===== config.mk =====
export PLATFORM = asap7
export DESIGN_NAME = i2c_bus_arbiter_flat
export DESIGN_NICKNAME = d
export VERILOG_FILES = /design/src/rtl/i2c_bus_arbiter_if.sv /design/src/rtl/i2c_bus_arbiter.sv /design/src/flat_wrapper.sv
export SDC_FILE = /design/constraint.sdc
export NUM_CORES = 1
export LEC_CHECK = 0
export CAP_MARGIN = 5
export CORE_AREA = 1 1 7.1 7.3
export CORNER = WC
export DETAILED_ROUTE_END_ITERATION = 7
export DIE_AREA = 0 0 8.1 8.3
export DONT_BUFFER_PORTS = 1
export PLACE_DENSITY_LB_ADDON = 0.12
export SLEW_MARGIN = 15
export SYNTH_ARGS = -nofsm -noshare
export SYNTH_HDL_FRONTEND = slang
export SYNTH_SLANG_ARGS = --single-unit
export TNS_END_PERCENT = 100

===== constraint.sdc =====
# times in ps, capacitances in fF
create_clock -name clk -period 425 [get_ports clk]
set_clock_uncertainty 5 [all_clocks]
set_input_delay 85 -clock clk [delete_from_list [all_inputs] [get_ports clk]]
set_output_delay 85 -clock clk [all_outputs]
set_load 5 [all_outputs]

===== src/rtl/i2c_bus_arbiter_if.sv =====
// Signal bundle between the arbiter, its two internal IIC masters (S0/S1) and the external pads (M).
// The slave modport is the arbiter's view; the master modport is the surrounding logic's view.
`timescale 1ns/1ps
interface i2c_bus_arbiter_if;
    logic       s0_scl_i, s0_sda_i, s0_scl_o, s0_scl_t, s0_sda_o, s0_sda_t;
    logic       s1_scl_i, s1_sda_i, s1_scl_o, s1_scl_t, s1_sda_o, s1_sda_t;
    logic       m_scl_i, m_sda_i, m_scl_o, m_scl_t, m_sda_o, m_sda_t;
    logic [1:0] grant;
    logic       bus_busy;

    modport slave (
        input  s0_scl_o, s0_scl_t, s0_sda_o, s0_sda_t,
        input  s1_scl_o, s1_scl_t, s1_sda_o, s1_sda_t,
        input  m_scl_i, m_sda_i,
        output s0_scl_i, s0_sda_i, s1_scl_i, s1_sda_i,
        output m_scl_o, m_scl_t, m_sda_o, m_sda_t,
        output grant, bus_busy
    );

    modport master (
        output s0_scl_o, s0_scl_t, s0_sda_o, s0_sda_t,
        output s1_scl_o, s1_scl_t, s1_sda_o, s1_sda_t,
        output m_scl_i, m_sda_i,
        input  s0_scl_i, s0_sda_i, s1_scl_i, s1_sda_i,
        input  m_scl_o, m_scl_t, m_sda_o, m_sda_t,
        input  grant, bus_busy
    );
endinterface


===== src/rtl/i2c_bus_arbiter.sv =====
// Transaction-level arbiter sharing one external I2C bus between two internal masters.
// Optional stuck-owner watchdog and timeout_flag port enabled by defining I2C_ARB_TIMEOUT_EN.
`timescale 1ns/1ps
module i2c_bus_arbiter #(
    parameter int SYNC_STAGES     = 2,
    parameter int BUS_FREE_CYCLES = 64
`ifdef I2C_ARB_TIMEOUT_EN
    ,
    parameter int TIMEOUT_CYCLES  = 2_000_000
`endif
) (
    input  logic              clk,
    input  logic              rst_n,
`ifdef I2C_ARB_TIMEOUT_EN
    output logic              timeout_flag,
`endif
    i2c_bus_arbiter_if.slave  bus
);
    localparam int HOLD_W = (BUS_FREE_CYCLES > 1) ? $clog2(BUS_FREE_CYCLES) : 1;
    localparam logic [HOLD_W-1:0] HOLD_LOAD = HOLD_W'(BUS_FREE_CYCLES - 1);

    typedef enum logic [2:0] {ST_IDLE, ST_OWN0, ST_OWN1, ST_EXT, ST_HOLD} state_t;

    state_t                   r_state;
    logic [1:0]               r_grant;
    logic                     r_busy;
    logic                     r_rr_s1;
    logic [HOLD_W-1:0]        r_hold_cnt;
    logic [SYNC_STAGES-1:0]   r_scl_sync, r_sda_sync;
    logic [SYNC_STAGES-1:0]   w_scl_next, w_sda_next;
    logic                     r_sda_d;
    logic                     w_scl_s, w_sda_s, w_start, w_stop;
    logic                     w_req0, w_req1, w_timeout;

    genvar gi;
    generate
        for (gi = 0; gi < SYNC_STAGES; gi++) begin : g_sync
            if (gi == 0) begin : g_pad
                assign w_scl_next[gi] = bus.m_scl_i;
                assign w_sda_next[gi] = bus.m_sda_i;
            end else begin : g_chain
                assign w_scl_next[gi] = r_scl_sync[gi-1];
                assign w_sda_next[gi] = r_sda_sync[gi-1];
            end
        end
    endgenerate

    // Idle-high reset keeps the first cycles from looking like a START/STOP.
    always_ff @(posedge clk or negedge rst_n) begin
        if (!rst_n) begin
            r_scl_sync <= '1;
            r_sda_sync <= '1;
            r_sda_d    <= 1'b1;
        end else begin
            r_scl_sync <= w_scl_next;
            r_sda_sync <= w_sda_next;
            r_sda_d    <= w_sda_s;
        end
    end

    assign w_scl_s = r_scl_sync[SYNC_STAGES-1];
    assign w_sda_s = r_sda_sync[SYNC_STAGES-1];
    assign w_start = r_sda_d & ~w_sda_s & w_scl_s;
    assign w_stop  = ~r_sda_d & w_sda_s & w_scl_s;
    assign w_req0  = ~bus.s0_sda_t & ~bus.s0_sda_o;
    assign w_req1  = ~bus.s1_sda_t & ~bus.s1_sda_o;

`ifdef I2C_ARB_TIMEOUT_EN
    localparam int TO_W = $clog2(TIMEOUT_CYCLES + 1);
    localparam logic [TO_W-1:0] TO_LAST = TO_W'(TIMEOUT_CYCLES - 1);

    logic            r_scl_d;
    logic [TO_W-1:0] r_to_cnt;
    logic            r_timeout_flag;
    logic            w_bus_edge, w_watch;

    assign w_bus_edge = (w_scl_s != r_scl_d) || (w_sda_s != r_sda_d);
    assign w_watch    = (r_state == ST_OWN0) || (r_state == ST_OWN1) || (r_state == ST_EXT);
    assign w_timeout  = w_watch && w_scl_s && !w_bus_edge && (r_to_cnt == TO_LAST);

    // Counts only while SCL sits high with no line activity: a frozen owner.
    always_ff @(posedge clk or negedge rst_n) begin
        if (!rst_n) begin
            r_scl_d        <= 1'b1;
            r_to_cnt       <= '0;
            r_timeout_flag <= 1'b0;
        end else begin
            r_scl_d <= w_scl_s;
            if (!w_watch || w_bus_edge || w_timeout)
                r_to_cnt <= '0;
            else if (w_scl_s)
                r_to_cnt <= r_to_cnt + TO_W'(1);
            if (w_timeout)
                r_timeout_flag <= 1'b1;
        end
    end

    assign timeout_flag = r_timeout_flag;
`else
    assign w_timeout = 1'b0;
`endif

    always_ff @(posedge clk or negedge rst_n) begin
        if (!rst_n) begin
            r_state    <= ST_IDLE;
            r_grant    <= 2'b00;
            r_busy     <= 1'b0;
            r_rr_s1    <= 1'b0;
            r_hold_cnt <= '0;
        end else begin
            case (r_state)
                ST_IDLE: begin
                    if (w_start && !w_req0 && !w_req1) begin
                        r_state <= ST_EXT;
                        r_busy  <= 1'b1;
                    end else if (w_req0 && (!w_req1 || !r_rr_s1)) begin
                        r_state <= ST_OWN0;
                        r_grant <= 2'b01;
                        r_busy  <= 1'b1;
                        r_rr_s1 <= 1'b1;
                    end else if (w_req1) begin
                        r_state <= ST_OWN1;
                        r_grant <= 2'b10;
                        r_busy  <= 1'b1;
                        r_rr_s1 <= 1'b0;
                    end
                end
                ST_OWN0, ST_OWN1, ST_EXT: begin
                    if (w_stop || w_timeout) begin
                        r_state    <= ST_HOLD;
                        r_hold_cnt <= HOLD_LOAD;
                    end
                end
                ST_HOLD: begin
                    // Grant is kept through tBUF so the owner cannot be re-arbitrated early.
                    if (w_start) begin
                        r_state    <= ST_EXT;
                        r_grant    <= 2'b00;
                        r_hold_cnt <= '0;
                    end else if (r_hold_cnt == '0) begin
                        r_state <= ST_IDLE;
                        r_grant <= 2'b00;
                        r_busy  <= 1'b0;
                    end else begin
                        r_hold_cnt <= r_hold_cnt - HOLD_W'(1);
                    end
                end
                default: begin
                    r_state <= ST_IDLE;
                    r_grant <= 2'b00;
                    r_busy  <= 1'b0;
                end
            endcase
        end
    end

    always_comb begin
        bus.m_scl_o  = 1'b1;
        bus.m_scl_t  = 1'b1;
        bus.m_sda_o  = 1'b1;
        bus.m_sda_t  = 1'b1;
        bus.s0_scl_i = 1'b0;
        bus.s1_scl_i = 1'b0;
        bus.s0_sda_i = bus.m_sda_i;
        bus.s1_sda_i = bus.m_sda_i;
        case (r_state)
            ST_IDLE: begin
                bus.s0_scl_i = bus.m_scl_i;
                bus.s1_scl_i = bus.m_scl_i;
            end
            ST_OWN0: begin
                bus.m_scl_o  = bus.s0_scl_o;
                bus.m_scl_t  = bus.s0_scl_t;
                bus.m_sda_o  = bus.s0_sda_o;
                bus.m_sda_t  = bus.s0_sda_t;
                bus.s0_scl_i = bus.m_scl_i;
            end
            ST_OWN1: begin
                bus.m_scl_o  = bus.s1_scl_o;
                bus.m_scl_t  = bus.s1_scl_t;
                bus.m_sda_o  = bus.s1_sda_o;
                bus.m_sda_t  = bus.s1_sda_t;
                bus.s1_scl_i = bus.m_scl_i;
            end
            default: begin
            end
        endcase
    end

    assign bus.grant    = r_grant;
    assign bus.bus_busy = r_busy;
endmodule

===== src/flat_wrapper.sv =====
// flat-port wrapper written by rule: the top's interface ports become plain ports
module i2c_bus_arbiter_flat 
#(
    parameter int SYNC_STAGES     = 2,
    parameter int BUS_FREE_CYCLES = 64

)
  (clk, rst_n, bus_s0_scl_o, bus_s0_scl_t, bus_s0_sda_o, bus_s0_sda_t, bus_s1_scl_o, bus_s1_scl_t, bus_s1_sda_o, bus_s1_sda_t, bus_m_scl_i, bus_m_sda_i, bus_s0_scl_i, bus_s0_sda_i, bus_s1_scl_i, bus_s1_sda_i, bus_m_scl_o, bus_m_scl_t, bus_m_sda_o, bus_m_sda_t, bus_grant, bus_bus_busy);
  i2c_bus_arbiter_if bus_i ();
  input  logic clk;
  input  logic rst_n;
  input wire logic [$bits(bus_i.s0_scl_o)-1:0] bus_s0_scl_o;
  input wire logic [$bits(bus_i.s0_scl_t)-1:0] bus_s0_scl_t;
  input wire logic [$bits(bus_i.s0_sda_o)-1:0] bus_s0_sda_o;
  input wire logic [$bits(bus_i.s0_sda_t)-1:0] bus_s0_sda_t;
  input wire logic [$bits(bus_i.s1_scl_o)-1:0] bus_s1_scl_o;
  input wire logic [$bits(bus_i.s1_scl_t)-1:0] bus_s1_scl_t;
  input wire logic [$bits(bus_i.s1_sda_o)-1:0] bus_s1_sda_o;
  input wire logic [$bits(bus_i.s1_sda_t)-1:0] bus_s1_sda_t;
  input wire logic [$bits(bus_i.m_scl_i)-1:0] bus_m_scl_i;
  input wire logic [$bits(bus_i.m_sda_i)-1:0] bus_m_sda_i;
  output wire logic [$bits(bus_i.s0_scl_i)-1:0] bus_s0_scl_i;
  output wire logic [$bits(bus_i.s0_sda_i)-1:0] bus_s0_sda_i;
  output wire logic [$bits(bus_i.s1_scl_i)-1:0] bus_s1_scl_i;
  output wire logic [$bits(bus_i.s1_sda_i)-1:0] bus_s1_sda_i;
  output wire logic [$bits(bus_i.m_scl_o)-1:0] bus_m_scl_o;
  output wire logic [$bits(bus_i.m_scl_t)-1:0] bus_m_scl_t;
  output wire logic [$bits(bus_i.m_sda_o)-1:0] bus_m_sda_o;
  output wire logic [$bits(bus_i.m_sda_t)-1:0] bus_m_sda_t;
  output wire logic [$bits(bus_i.grant)-1:0] bus_grant;
  output wire logic [$bits(bus_i.bus_busy)-1:0] bus_bus_busy;
  assign bus_i.s0_scl_o = bus_s0_scl_o;
  assign bus_i.s0_scl_t = bus_s0_scl_t;
  assign bus_i.s0_sda_o = bus_s0_sda_o;
  assign bus_i.s0_sda_t = bus_s0_sda_t;
  assign bus_i.s1_scl_o = bus_s1_scl_o;
  assign bus_i.s1_scl_t = bus_s1_scl_t;
  assign bus_i.s1_sda_o = bus_s1_sda_o;
  assign bus_i.s1_sda_t = bus_s1_sda_t;
  assign bus_i.m_scl_i = bus_m_scl_i;
  assign bus_i.m_sda_i = bus_m_sda_i;
  assign bus_s0_scl_i = bus_i.s0_scl_i;
  assign bus_s0_sda_i = bus_i.s0_sda_i;
  assign bus_s1_scl_i = bus_i.s1_scl_i;
  assign bus_s1_sda_i = bus_i.s1_sda_i;
  assign bus_m_scl_o = bus_i.m_scl_o;
  assign bus_m_scl_t = bus_i.m_scl_t;
  assign bus_m_sda_o = bus_i.m_sda_o;
  assign bus_m_sda_t = bus_i.m_sda_t;
  assign bus_grant = bus_i.grant;
  assign bus_bus_busy = bus_i.bus_busy;
  i2c_bus_arbiter #(.SYNC_STAGES(SYNC_STAGES), .BUS_FREE_CYCLES(BUS_FREE_CYCLES)) u_core (.clk(clk), .rst_n(rst_n), .bus(bus_i));
endmodule

[Word level (Yosys, flattened, before mapping)]
Index checks and enable logic that the tools add are counted.
Storage, ports and cells
  logic and storage cells: 85
  output and inout port bits: 11
  bits in registers: 18
Operators by class
  add/subtract/negate cells: 1
  reduce and logical (&&, ||, !) cells: 19
  bitwise logic cells: 14
  equality and inequality tests: 12
  muxes and demuxes: 31
Operators with widths (count)
  3-bit 2-to-1 mux: 6
  6-bit 2-to-1 mux: 3
  6-bit case mux with 2 select lines: 1
  2-bit 2-to-1 mux: 5
  1-bit 2-to-1 mux: 9
  3-bit case mux with 3 select lines: 1
  3-bit AND reduction: 3
  1-bit inverter: 8
  1-bit case mux with 2 select lines: 4
  4-bit AND reduction: 2
  1-bit AND: 6
  3-bit by 2-bit equality test with 1-bit output (second input constant): 2
  6-bit logical NOT: 1
  3-bit by 1-bit != test with 1-bit output (second input constant): 2
  2-bit case mux with 3 select lines: 1
  6-bit by 1-bit subtractor with 6-bit output (second input constant): 1
  2-bit by 1-bit != test with 1-bit output (second input constant): 2
  2-bit != test (second input constant): 2
  4-bit by 1-bit != test with 1-bit output (second input constant): 1
  2-bit nonzero test: 2
  2-bit OR reduction: 2
  3-bit by 1-bit equality test with 1-bit output (second input constant): 1
  3-bit equality test (second input constant): 1
  1-bit logical AND: 3
  6 further kinds: 8

[Logic depth before layout (Yosys ltp)]
Gate-level depths: netlist of the first run.
  depth in word-level cells: 8
  gate-level depth with buffers: 5

[Worst setup path after synthesis of the first run]
Ideal clock, no wire load.
  path type: reg-to-output
  start: register u_core.r_state[1]
  end: output port bus_m_scl_o
  buffers on the path: 0
  data arrival time: 270.9 ps
  stages on the path, launching flop included: 5
  required time: 335.0 ps
  slack: 64.1 ps
  path through: DFFASRHQNx1 -> INVx1 -> NAND2x1 -> OAI22x1 -> NAND2x1
On the way
  word-level cells in the longest chain between the ends: 2
Ends and longest elaborated chain
  start, declared: line i2c_bus_arbiter.sv:24  | state_t r_state;
  start signal, assigned: line i2c_bus_arbiter.sv:105  | r_state <= ST_IDLE;
  start signal, assigned: line i2c_bus_arbiter.sv:114  | r_state <= ST_EXT;
  start signal, assigned: line i2c_bus_arbiter.sv:117  | r_state <= ST_OWN0;
  3-bit by 2-bit equality test with 1-bit output or 3-bit by 1-bit equality test with 1-bit output (tied branches): line i2c_bus_arbiter.sv:166  | case (r_state)
  1-bit case mux with 2 select lines *: line i2c_bus_arbiter.sv:166
  end, declared: line flat_wrapper.sv:26  | output wire logic [$bits(bus_i.m_scl_o)-1:0] bus_m_scl_o;
Every way passes the cells marked *; elsewhere a longest branch is shown, timed or not.

[Worst setup path after layout of the first run]
  start: register u_core.r_state[2]
  end: output port bus_s1_scl_i
On the way
  word-level cells in the longest chain between the ends: 3
Ends and longest elaborated chain
  3-bit by 2-bit equality test with 1-bit output or 3-bit logical NOT (tied branches): line i2c_bus_arbiter.sv:166
  2-bit OR reduction (no source line) *
  1-bit 2-to-1 mux *: line i2c_bus_arbiter.sv:166
  end, declared: line flat_wrapper.sv:24  | output wire logic [$bits(bus_i.s1_scl_i)-1:0] bus_s1_scl_i;
Marks and branches as above.

==> results by group, run 1 <==
Status
  – Status: completed

Synth
  – Synth cell count leaders: DFFASRHQNx1 (18), INVx1 (15), AO21x1 (13), NAND2x1 (7), OAI22x1 (5)
  – Mapped Cells: 108
  – Largest family of logic cells by synthesized area: compound AO/OA/AOI/OAI gates
  – Synthesized area: 15.88 sq um
  – Count of cell types in the netlist: 29
  – Cell taking the most area after synthesis: DFFASRHQNx1
  – Synthesized-area fraction occupied by adder cells: 0.8264%
  – Post-synthesis xor/xnor area fraction: 4.040%
  – Most frequent cell after synthesis: DFFASRHQNx1
  – Simple-gate share of the synthesized area: 15.61%
  – Sequential fraction of the synthesis area: 42.98%
  – Main synth FF type: DFFASRHQNx1
  – #FFs+latches synth: 18
  – Top cell type's share of synthesized area: 42.98%
  – Post-synth ARST share: 100.0%
  – Post-synthesis compound-gate area fraction: 28.83%
  – Synth area leaders: DFFASRHQNx1 (43%), AO21x1 (7.2%), OA31x2 (5.5%)
  – Synth Warn #: 1
  – Synthesized area per cell: 0.1470 sq um

Power and ir drop
  – VDD IR max: 2.927 mV
  – Total power: 0.1912 mW
  – Leakage: 159.9 nW
  – Pwr Density: 10150 nW/um^2

STA
  – Fin Setup TNS: 0 ps
  – Hold Violations, Final: 0
  – Min cycle time layout: 412.3 ps
  – Slew at the pin closest to its max-slew limit: 133.6 ps
  – Slew margin rel.: 58.24%
  – Max Clock Freq: 2425 MHz
  – RSZ-0062 raised after global routing: yes
  – Hold Slack: 5.069 ps
  – Max Slew Vio Count: 0
  – Final setup fails: 0
  – Period utilization: 97.02%

GRT
  – Vias in the first global route: 985
  – First-pass GRT wire length: 452 um
  – Total congestion overflow: 0
  – Gr usage total: 5.464%
  – Largest net degree at the start of global routing: 19

Floorplanning
  – Initial Util: 42.28%
  – Die width: 8.100 um
  – Io pins: 23
  – # rows: 23
  – Die height: 8.300 um
  – Core Footprint: 37.56 sq um
  – Die area: 67.23 sq um

Routing
  – Starting DRT DRC Count: 3
  – Vias per cell: 5.955
  – DR vias: 1060
  – Avg WL per Cell: 1.590 um
  – Final WL: 283 um
  – DRC: 0
  – Antenna-violating nets left: 0
  – Pre-antenna DRT Iters: 2

Critical path
  – Slowest stage delay, CP: 95 ps
  – Delay-heaviest family, CP: flip-flops
  – Nature of the critical path startpoint: flop
  – Critical path class: reg -> out
  – Crit Path Max Fanout: 12
  – Crit path buf inv count: 1
  – WP depth: 2
  – Crit path DAT: 322 ps
  – Slowest CP cell: DFFASRHQNx1
  – CP cell instances: BUFx2, AND3x1
  – Worst Setup End Kind: output pin
  – FF-to-FF path depth: 5
  – Worst Path Required: 335 ps

Final layout
  – Multi-input gate area: 8.121 sq um
  – Ratio of cells with drive above 1 in the final layout: 31.06%
  – # diodes: 0
  – Finished Core Util: 50.16%
  – Fillers: 211
  – Layout net count: 145
  – Register area: 6.823 sq um
  – Synthesis-to-finish area growth: 18.64%

Clock tree
  – CTS buffer count: 3
  – H-tree levels: 1
  – Reg clk slew, reported paths: 49 ps
  – Worst-Skew Late Latency: 67 ps
  – CTS tree: built
  – Max Buffers Root-to-Sink: 2
  – CTS root buf: BUFx2
  – Sink Count: 18

Place
  – Routability cong.: 0.4887
  – Post-detail-place hpwl: 217.2 um
  – I/O Buffers: 0

Min path
  – Min-Delay Path Class: in -> reg
  – Hold path cells: 1

Flow run
  – Maximum capacitance violations: 0
==> layer usage <==
layer  global-route usage [%]  up-vias  wire [um]
M7                          0        -          0
M6                          0        0          0
M5                      2.365        0         12
M4                      1.646       15         21
M3                      11.75       47        150
M2                      10.90      599         98
M1                          -      399          -
==> registers in the layout, indices dropped and copies added (netlist names) <==
register             cells
u_core.r_hold_cnt        6
u_core.r_rr_s1           1
u_core.bus.bus_busy      1
u_core.r_sda_d           1
u_core.r_state           3
u_core.bus.grant         2
u_core.r_scl_sync        2
u_core.r_sda_sync        2
==> kinds of logic (layout without fill, tap and decap cells) <==
| kind of cell | Yosys count | after routing |
|---|---|---|
| AND/OR/NAND/NOR | 27 | 27 |
| XOR/XNOR | 4 | 4 |
| AO/OA/AOI/OAI | 35 | 35 |
| buffers and inverters | 22 | 29 |
| other | 1 | 18 |
| flip-flops | 18 | 18 |
| adder cells (fa/ha/maj) | 1 | 1 |
==> area by class of cell <==
type	instances	area share, %
Timing Repair Buffer	9	3.483
Tie cell	18	4.180
Clock buffer	4	2.090
Sequential cell	18	36.22
Inverter	16	3.793
Multi-Input combinational cell	67	43.11
Tap cell	46	7.121
==> what timing repair did <==
action | in CTS | in global routing
resized for setup | 0 | 5
hold endpoints to repair | 20 | 0
cloned | 0 | 0
endpoints found under the setup margin | 4 | 4
hold buffers | 3 | 0
setup buffers | 3 | 0
==> worst paths after layout <==
check	start	endpoint	slack (ps)
min in group asynchronous	rst_n	u_core.r_state[1]	21
worst max-delay path	u_core.r_state[2]	bus_s1_scl_i	13
max in group asynchronous	rst_n	u_core.r_sda_sync[0]	321
worst min-delay path	bus_m_scl_i	u_core.r_scl_sync[0]	5
worst min register to register	u_core.r_sda_sync[0]	u_core.r_sda_sync[1]	62
worst max register to register	u_core.r_state[0]	u_core.r_hold_cnt[4]	22
==> report_power, final <==
group	switching, mW	internal (mW)
registers	0.00917	0.0537
clock network	0.0119	0.0119
logic	0.0605	0.0438
==> cells in the final DEF (no fill, tap or decap), types with 3 or more instances in the layout <==
| master | instances |
|---|---|
| AO21x1 | 13 |
| AND2x2 | 4 |
| TIEHIx1 | 18 |
| NAND2x2 | 6 |
| DFFASRHQNx1 | 18 |
| INVx1 | 15 |
| OA31x2 | 4 |
| AOI211x1 | 3 |
| XNOR2x2 | 4 |
| BUFx2 | 12 |
| AND3x1 | 4 |
| OR3x1 | 4 |
| OAI22x1 | 5 |
==> per-stage QoR <==
| step | cell area [sq um] | instances | setup WS [ps] |
|---|---|---|---|
| global route | 18.84 | 178 | -1.425 |
| global placement | 17.71 | 168 | 45.05 |
| CTS | 18.55 | 178 | 5.488 |
| detailed placement | 17.71 | 168 | 42.15 |
| floorplan | 16.62 | 125 | 64.11 |
| finish | 18.84 | 178 | 12.69 |
==> worst register-to-register path: cells and delay by family (launching register included) <==
kind,cells,stage delay [ps]
buf+inv,1,55
flops,1,117
simple gates,2,85
compound gates,2,114
Power figures use the tool's default switching activity.
==> run 2, diff against run 1 <==
--- a/config.mk
+++ b/config.mk
@@ -8,10 +8,12 @@
 export CAP_MARGIN = 5
 export CORE_AREA = 1 1 7.1 7.3
 export CORNER = WC
+export CTS_BUF_LIST = BUFx8_ASAP7_75t_R
 export DETAILED_ROUTE_END_ITERATION = 7
 export DIE_AREA = 0 0 8.1 8.3
 export DONT_BUFFER_PORTS = 1
 export PLACE_DENSITY_LB_ADDON = 0.12
+export RECOVER_POWER = 25
 export SLEW_MARGIN = 15
 export SYNTH_ARGS = -nofsm -noshare
 export SYNTH_HDL_FRONTEND = slang
==> run 2 against run 1 <==
- count of clock-buffer cells in the layout is the same
- routed wire length shrank 0.71%
- sequential power grew 0.6%
- critical path type unchanged
==> results by group, run 2 (synthesis gave the netlist of run 1 again) <==
Floorplanning
  – Die area: 67.23 sq um (unchanged)
  – Core Footprint: 37.56 sq um (unchanged)
  – Io pins: 23 (unchanged)
  – Die width: 8.100 um (unchanged)
  – Die height: 8.300 um (unchanged)
  – Initial Util: 42.28% (unchanged)
  – # rows: 23 (unchanged)

STA
  – Slew margin rel.: 58.01% (-0.23 points)
  – Hold Violations, Final: 0 (unchanged)
  – Worst setup margin: 19.57 ps (+6.885 ps)
  – RSZ-0062 raised after global routing: no
  – Period utilization: 95.40% (-1.6 points)
  – Final setup fails: 0 (unchanged)
  – Slew at the pin closest to its max-slew limit: 134.4 ps (+0.7442 ps)
  – Fin Setup TNS: 0 ps (unchanged)
  – Max Slew Vio Count: 0 (unchanged)
  – Min cycle time layout: 405.4 ps (-6.885 ps)
  – Max Clock Freq: 2467 MHz (+1.7%)
  – Hold Slack: 17.76 ps (+12.69 ps)

Final layout
  – Max reg flops: 6 (unchanged)
  – # diodes: 0 (unchanged)
  – Finished Core Util: 50.35% (+0.19 points)
  – Most frequent cells in the layout: DFFASRHQNx1 (18), TIEHIx1 (18), INVx1 (15)
  – Synthesis-to-finish area growth: 19.10%
  – Largest registers: u_core.r_hold_cnt: 6 flops, u_core.r_state: 3 flops
  – Reg with most FFs: u_core.r_hold_cnt
  – Layout net count: 145 (unchanged)
  – Ratio of cells with drive above 1 in the final layout: 28.03% (-3.0 points)

Power and ir drop
  – Gate power share: 50.1% (-4.5 points)
  – Clk pwr share: 18.6% (+6.2 points)
  – NetSw: 0.08020 mW (-1.8%)
  – Leakage: 164.4 nW (+2.8%)
  – VDD IR max: 2.968 mV (+1.4%)
  – Sequential group share of total power: 31.3% (-1.6 points)
  – Internal Dissipation: 0.1219 mW (+11%)
  – Pwr Density: 10690 nW/um^2 (+5.3%)
  – Total power: 0.2022 mW (+5.8%)
  – Switching part of the total: 39.66% (-3.0 points)

Place
  – Routability cong.: 0.4887 (unchanged)
  – I/O Buffers: 0 (unchanged)
  – Dpl ws: 42.15 ps (unchanged)
  – Post-detail-place hpwl: 217.2 um (unchanged)

Routing
  – Antenna-violating nets left: 0 (unchanged)
  – Final WL: 281 um (-0.71%)
  – Routed wl M3: 148 um (-1.3%)
  – DRC: 0 (unchanged)
  – Vias per cell: 5.893 (-1.0%)
  – Avg WL per Cell: 1.579 um (-0.71%)
  – Pre-antenna DRT Iters: 2 (unchanged)
  – M4 WL: 22 um (+4.8%)
  – Wire length on M2: 97 um (-1.0%)
  – DR vias: 1049 (-1.0%)
  – Starting DRT DRC Count: 9 (+6)

Clock tree
  – Max Buffers Root-to-Sink: 2 (unchanged)
  – Worst-Skew Late Latency: 63 ps (-4 ps)
  – CTS root buf: BUFx8
  – Sink Count: 18 (unchanged)
  – CTS buffer count: 3 (unchanged)
  – CTS tree: built
  – H-tree levels: 1 (unchanged)
  – Reg clk slew, reported paths: 21 ps (-28 ps)

Critical path
  – Nature of the critical path startpoint: flop
  – Crit path DAT: 315 ps (-7 ps)
  – Worst Path Required: 335 ps (about the same)
  – Crit Path Max Fanout: 4 (-8)
  – Critical path class: reg -> out
  – Worst Setup End Kind: output pin

Min path
  – Min-Delay Path Class: in -> reg

GRT
  – Largest net degree at the start of global routing: 19 (unchanged)
  – Vias in the first global route: 985 (unchanged)
  – Gr usage total: 5.507% (+0.044 points)
  – Total congestion overflow: 0 (unchanged)
  – First-pass GRT wire length: 453 um (+0.22%)

Flow run
  – Maximum capacitance violations: 0 (unchanged)

Status
  – Status: completed
## run 2: per-stage QoR
step,std cells,area [sq um]
finish,178,18.91
global route,178,18.91
CTS,178,18.91
detailed placement,168,17.71
global placement,168,17.71
floorplan,125,16.62
## run 2: metal layers
metal  track usage (%)  part of all wire (%)  vias to the layer above
M1                   -                     -                      399
M2               10.85                    35                      592
M3               11.85                    53                       43
M4               1.829                   7.8                       15
M5               2.365                   4.3                        0
M6                   0                     0                        0
M7                   0                     0                        -
## run 2: what timing repair did
item,CTS,global route
setup endpoints to repair,4,0
hold buffers,3,0
gates resized for setup,1,0
setup buffers,3,0
endpoints found under the hold margin,20,0
## run 2: power by group through the flow
stage / logic (mW) / registers, mW / clock network (mW)
2_1_floorplan: 0.0887 / 0.0644 / 0
3_3_place_gp: 0.0935 / 0.0665 / 0
3_5_place_dp: 0.0944 / 0.0669 / 0
4_1_cts: 0.102 / 0.0635 / 0.0381
5_1_grt: 0.106 / 0.0645 / 0.0390
6_report: 0.101 / 0.0634 / 0.0375
## run 2: worst max-delay path, cell delays in order, from the launching register on
cell	delay, ps
DFFASRHQNx1	96
INVx1	34
OR2x2	49
OAI22x1	23
NAND2x1	50
## run 2: cell type report
cell class	instances	area (sq um)
Inverter	16	0.7144
Fill cell	210	18.65
Multi-Input combinational cell	67	7.888
Sequential cell	18	6.823
Clock buffer	4	0.6998
Tap cell	46	1.341
Timing Repair Buffer	9	0.6561
Tie cell	18	0.7873
## run 2: worst paths after layout
kind	depth (start not counted)	to	start	slack [ps]
worst max-delay path	4	bus_m_scl_o	u_core.r_state[1]	20
worst min-delay path	1	u_core.r_sda_sync[0]	bus_m_sda_i	18
worst max register to register	5	u_core.r_hold_cnt[4]	u_core.r_state[0]	27
worst min register to register	1	u_core.r_sda_sync[1]	u_core.r_sda_sync[0]	63
max in group asynchronous	1	u_core.r_sda_sync[0]	rst_n	312
min in group asynchronous	1	u_core.r_state[1]	rst_n	35
==> run 3, diff against run 2 <==
--- a/config.mk
+++ b/config.mk
@@ -12,7 +12,7 @@
 export DETAILED_ROUTE_END_ITERATION = 7
 export DIE_AREA = 0 0 8.1 8.3
 export DONT_BUFFER_PORTS = 1
-export PLACE_DENSITY_LB_ADDON = 0.12
+export PLACE_DENSITY = 0.66
 export RECOVER_POWER = 25
 export SLEW_MARGIN = 15
 export SYNTH_ARGS = -nofsm -noshare
==> run 3 against run 2 <==
- maximum frequency increased by 0.83%
- total power decreased by 0.43%
- sequential share of layout area increased by 0.14 points
- hold slack worse by 0.84 ps
- routed wire length is 4.3% lower
- non-clock buffer count is 1 lower
- critical path depth stayed put
- critical endpoint is now bus_m_sda_t
- largest cell class unchanged
- largest power group unchanged
- highest routed layer unchanged
==> results by group, run 3 (synthesis gave the netlist of run 1 again) <==
Status
  – Status: completed

STA
  – Hold Violations, Final: 0 (unchanged)
  – Worst setup margin: 22.92 ps (+3.345 ps)
  – Hold Slack: 16.92 ps (-0.8402 ps)
  – Min cycle time layout: 402.1 ps (-3.345 ps)
  – Max Clock Freq: 2487 MHz (+0.83%)
  – Fin Setup TNS: 0 ps (unchanged)
  – Final setup fails: 0 (unchanged)
  – Slew margin rel.: 58.30% (+0.29 points)
  – Max Slew Vio Count: 0 (unchanged)
  – RSZ-0062 raised after global routing: no
  – Period utilization: 94.61% (-0.79 points)
  – Slew at the pin closest to its max-slew limit: 133.5 ps (-0.9217 ps)

Floorplanning
  – Io pins: 23 (unchanged)
  – Initial Util: 42.28% (unchanged)
  – Die height: 8.300 um (unchanged)
  – Die area: 67.23 sq um (unchanged)
  – # rows: 23 (unchanged)
  – Core Footprint: 37.56 sq um (unchanged)
  – Die width: 8.100 um (unchanged)

Critical path
  – CP cell instances: INVx1, OR2x2, OAI22x1, NAND2x1
  – Crit path buf inv count: 1 (unchanged)
  – Worst R2R End: u_core.r_hold_cnt[2]
  – Critical path class: reg -> out
  – R2r startpoint: u_core.r_state[0]
  – Worst Path Required: 335 ps (about the same)
  – Crit Path Max Fanout: 4 (unchanged)
  – Slowest CP cell: DFFASRHQNx1
  – Worst Setup End Kind: output pin
  – Delay-heaviest family, CP: simple AND/OR/NAND/NOR gates
  – Nature of the critical path startpoint: flop
  – FF-to-FF path depth: 5 (unchanged)
  – Crit path DAT: 312 ps (-3 ps)
  – R2r setup slk: 29 ps (+2 ps)
  – Slowest stage delay, CP: 92 ps (-3 ps)

Routing
  – Antenna-violating nets left: 0 (unchanged)
  – Final WL: 269 um (-4.3%)
  – Starting DRT DRC Count: 23 (+14)
  – DRC: 0 (unchanged)
  – Pre-antenna DRT Iters: 2 (unchanged)
  – DR vias: 1038 (-1.0%)
  – Avg WL per Cell: 1.520 um (-3.7%)
  – Vias per cell: 5.864 (-0.49%)

Final layout
  – # diodes: 0 (unchanged)
  – Ratio of cells with drive above 1 in the final layout: 27.48% (-0.55 points)
  – Reg with most FFs: u_core.r_hold_cnt
  – Post-route cell area: 18.84 sq um (-0.39%)
  – Layout net count: 144 (-0.69%)
  – Most frequent cells in the layout: DFFASRHQNx1 (18), TIEHIx1 (18), INVx1 (15)
  – Largest registers: u_core.r_hold_cnt: 6 flops, u_core.r_state: 3 flops
  – Post-route insts no fill: 177 (-0.56%)
  – Max reg flops: 6 (unchanged)
  – Finished Core Util: 50.16% (-0.19 points)
  – Synthesis-to-finish area growth: 18.64%

Power and ir drop
  – VDD IR max: 2.380 mV (-20%)
  – Pwr Density: 10690 nW/um^2 (about the same)
  – Total power: 0.2013 mW (-0.43%)
  – Leakage: 163.4 nW (-0.65%)

Clock tree
  – CTS root buf: BUFx8
  – Worst-Skew Late Latency: 63 ps (about the same)
  – H-tree levels: 1 (unchanged)
  – Sink Count: 18 (unchanged)
  – Reg clk slew, reported paths: 22 ps (about the same)
  – CTS tree: built
  – Max Buffers Root-to-Sink: 2 (unchanged)
  – CTS buffer count: 3 (unchanged)

Min path
  – Hold Startpoint: bus_m_scl_i
  – Hold path cells: 1 (unchanged)
  – Hold EP: u_core.r_scl_sync[0]
  – Min-Delay Path Class: in -> reg

GRT
  – M3 Use GR: 10.35% (-1.5 points)
  – Vias in the first global route: 947 (-3.9%)
  – M4 Use GR: 1.524% (-0.30 points)
  – First-pass GRT wire length: 451 um (-0.44%)
  – Gr usage total: 5.333% (-0.17 points)
  – Busiest grt layer: M2
  – Total congestion overflow: 0 (unchanged)
  – Largest net degree at the start of global routing: 19 (unchanged)
  – Grt M2 use: 11.07% (+0.22 points)

Place
  – Routability cong.: 0.4718 (-3.5%)
  – Post-detail-place hpwl: 207.8 um (-4.3%)
  – Area of placed instances: 17.71 sq um (unchanged)
  – Dpl ws: 45.94 ps (+3.784 ps)
  – Dpl cells: 168 (unchanged)
  – I/O Buffers: 0 (unchanged)

Flow run
  – Maximum capacitance violations: 0 (unchanged)
run 3: changes by cell type in the layout (fill, tap and decap cells not counted):
| cell | before | now |
|---|---|---|
| BUFx2 | 9 | 8 |
run 3: worst max-delay path by stage:
stage                                  from  cells after the start          end  slack (ps)
after global routing      u_core.r_state[1]                      4  bus_m_scl_o          13
after detailed placement  u_core.r_state[1]                      4  bus_m_sda_t          46
after floorplan           u_core.r_state[1]                      4  bus_m_scl_o          64
final                     u_core.r_state[1]                      4  bus_m_sda_t          23
after CTS                 u_core.r_state[1]                      4  bus_m_sda_t          22
after global placement    u_core.r_state[1]                      4  bus_m_sda_o          51
run 3: power by group:
part | leakage, nW | internal, mW | switching [mW] | total (mW)
Combinational | 104 | 0.0422 | 0.0580 | 0.100
Clock | 13.2 | 0.0249 | 0.0130 | 0.0379
Sequential | 45.8 | 0.0541 | 0.00891 | 0.0631
Total | 163 | 0.121 | 0.0799 | 0.201
run 3: repair_timing:
item                       4_1_cts  5_1_grt
hold buffers                     3        0
setup buffers                    2        0
hold endpoints to repair        20        0
resized for setup                1        0
setup endpoints to repair        4        0
run 3: final cells by class:
cell class	count	area (sq um)
Fill cell	199	18.72
Multi-Input combinational cell	67	7.888
Sequential cell	18	6.823
Tap cell	46	1.341
Tie cell	18	0.7873
Inverter	16	0.7144
Clock buffer	4	0.6998
Timing Repair Buffer	8	0.5832
run 3: worst register-to-register path, stage delays in order (launching register included):
cell and delay, ps:
DFFASRHQNx1 109, BUFx2 55, AND2x2 46, NAND2x1 38, AOI21x1 57, OA31x2 57
run 3: layer usage:
metal	up-vias	wire [um]
M1	397	-
M2	573	103
M3	44	130
M4	24	15
M5	0	19
M6	0	0
M7	-	0
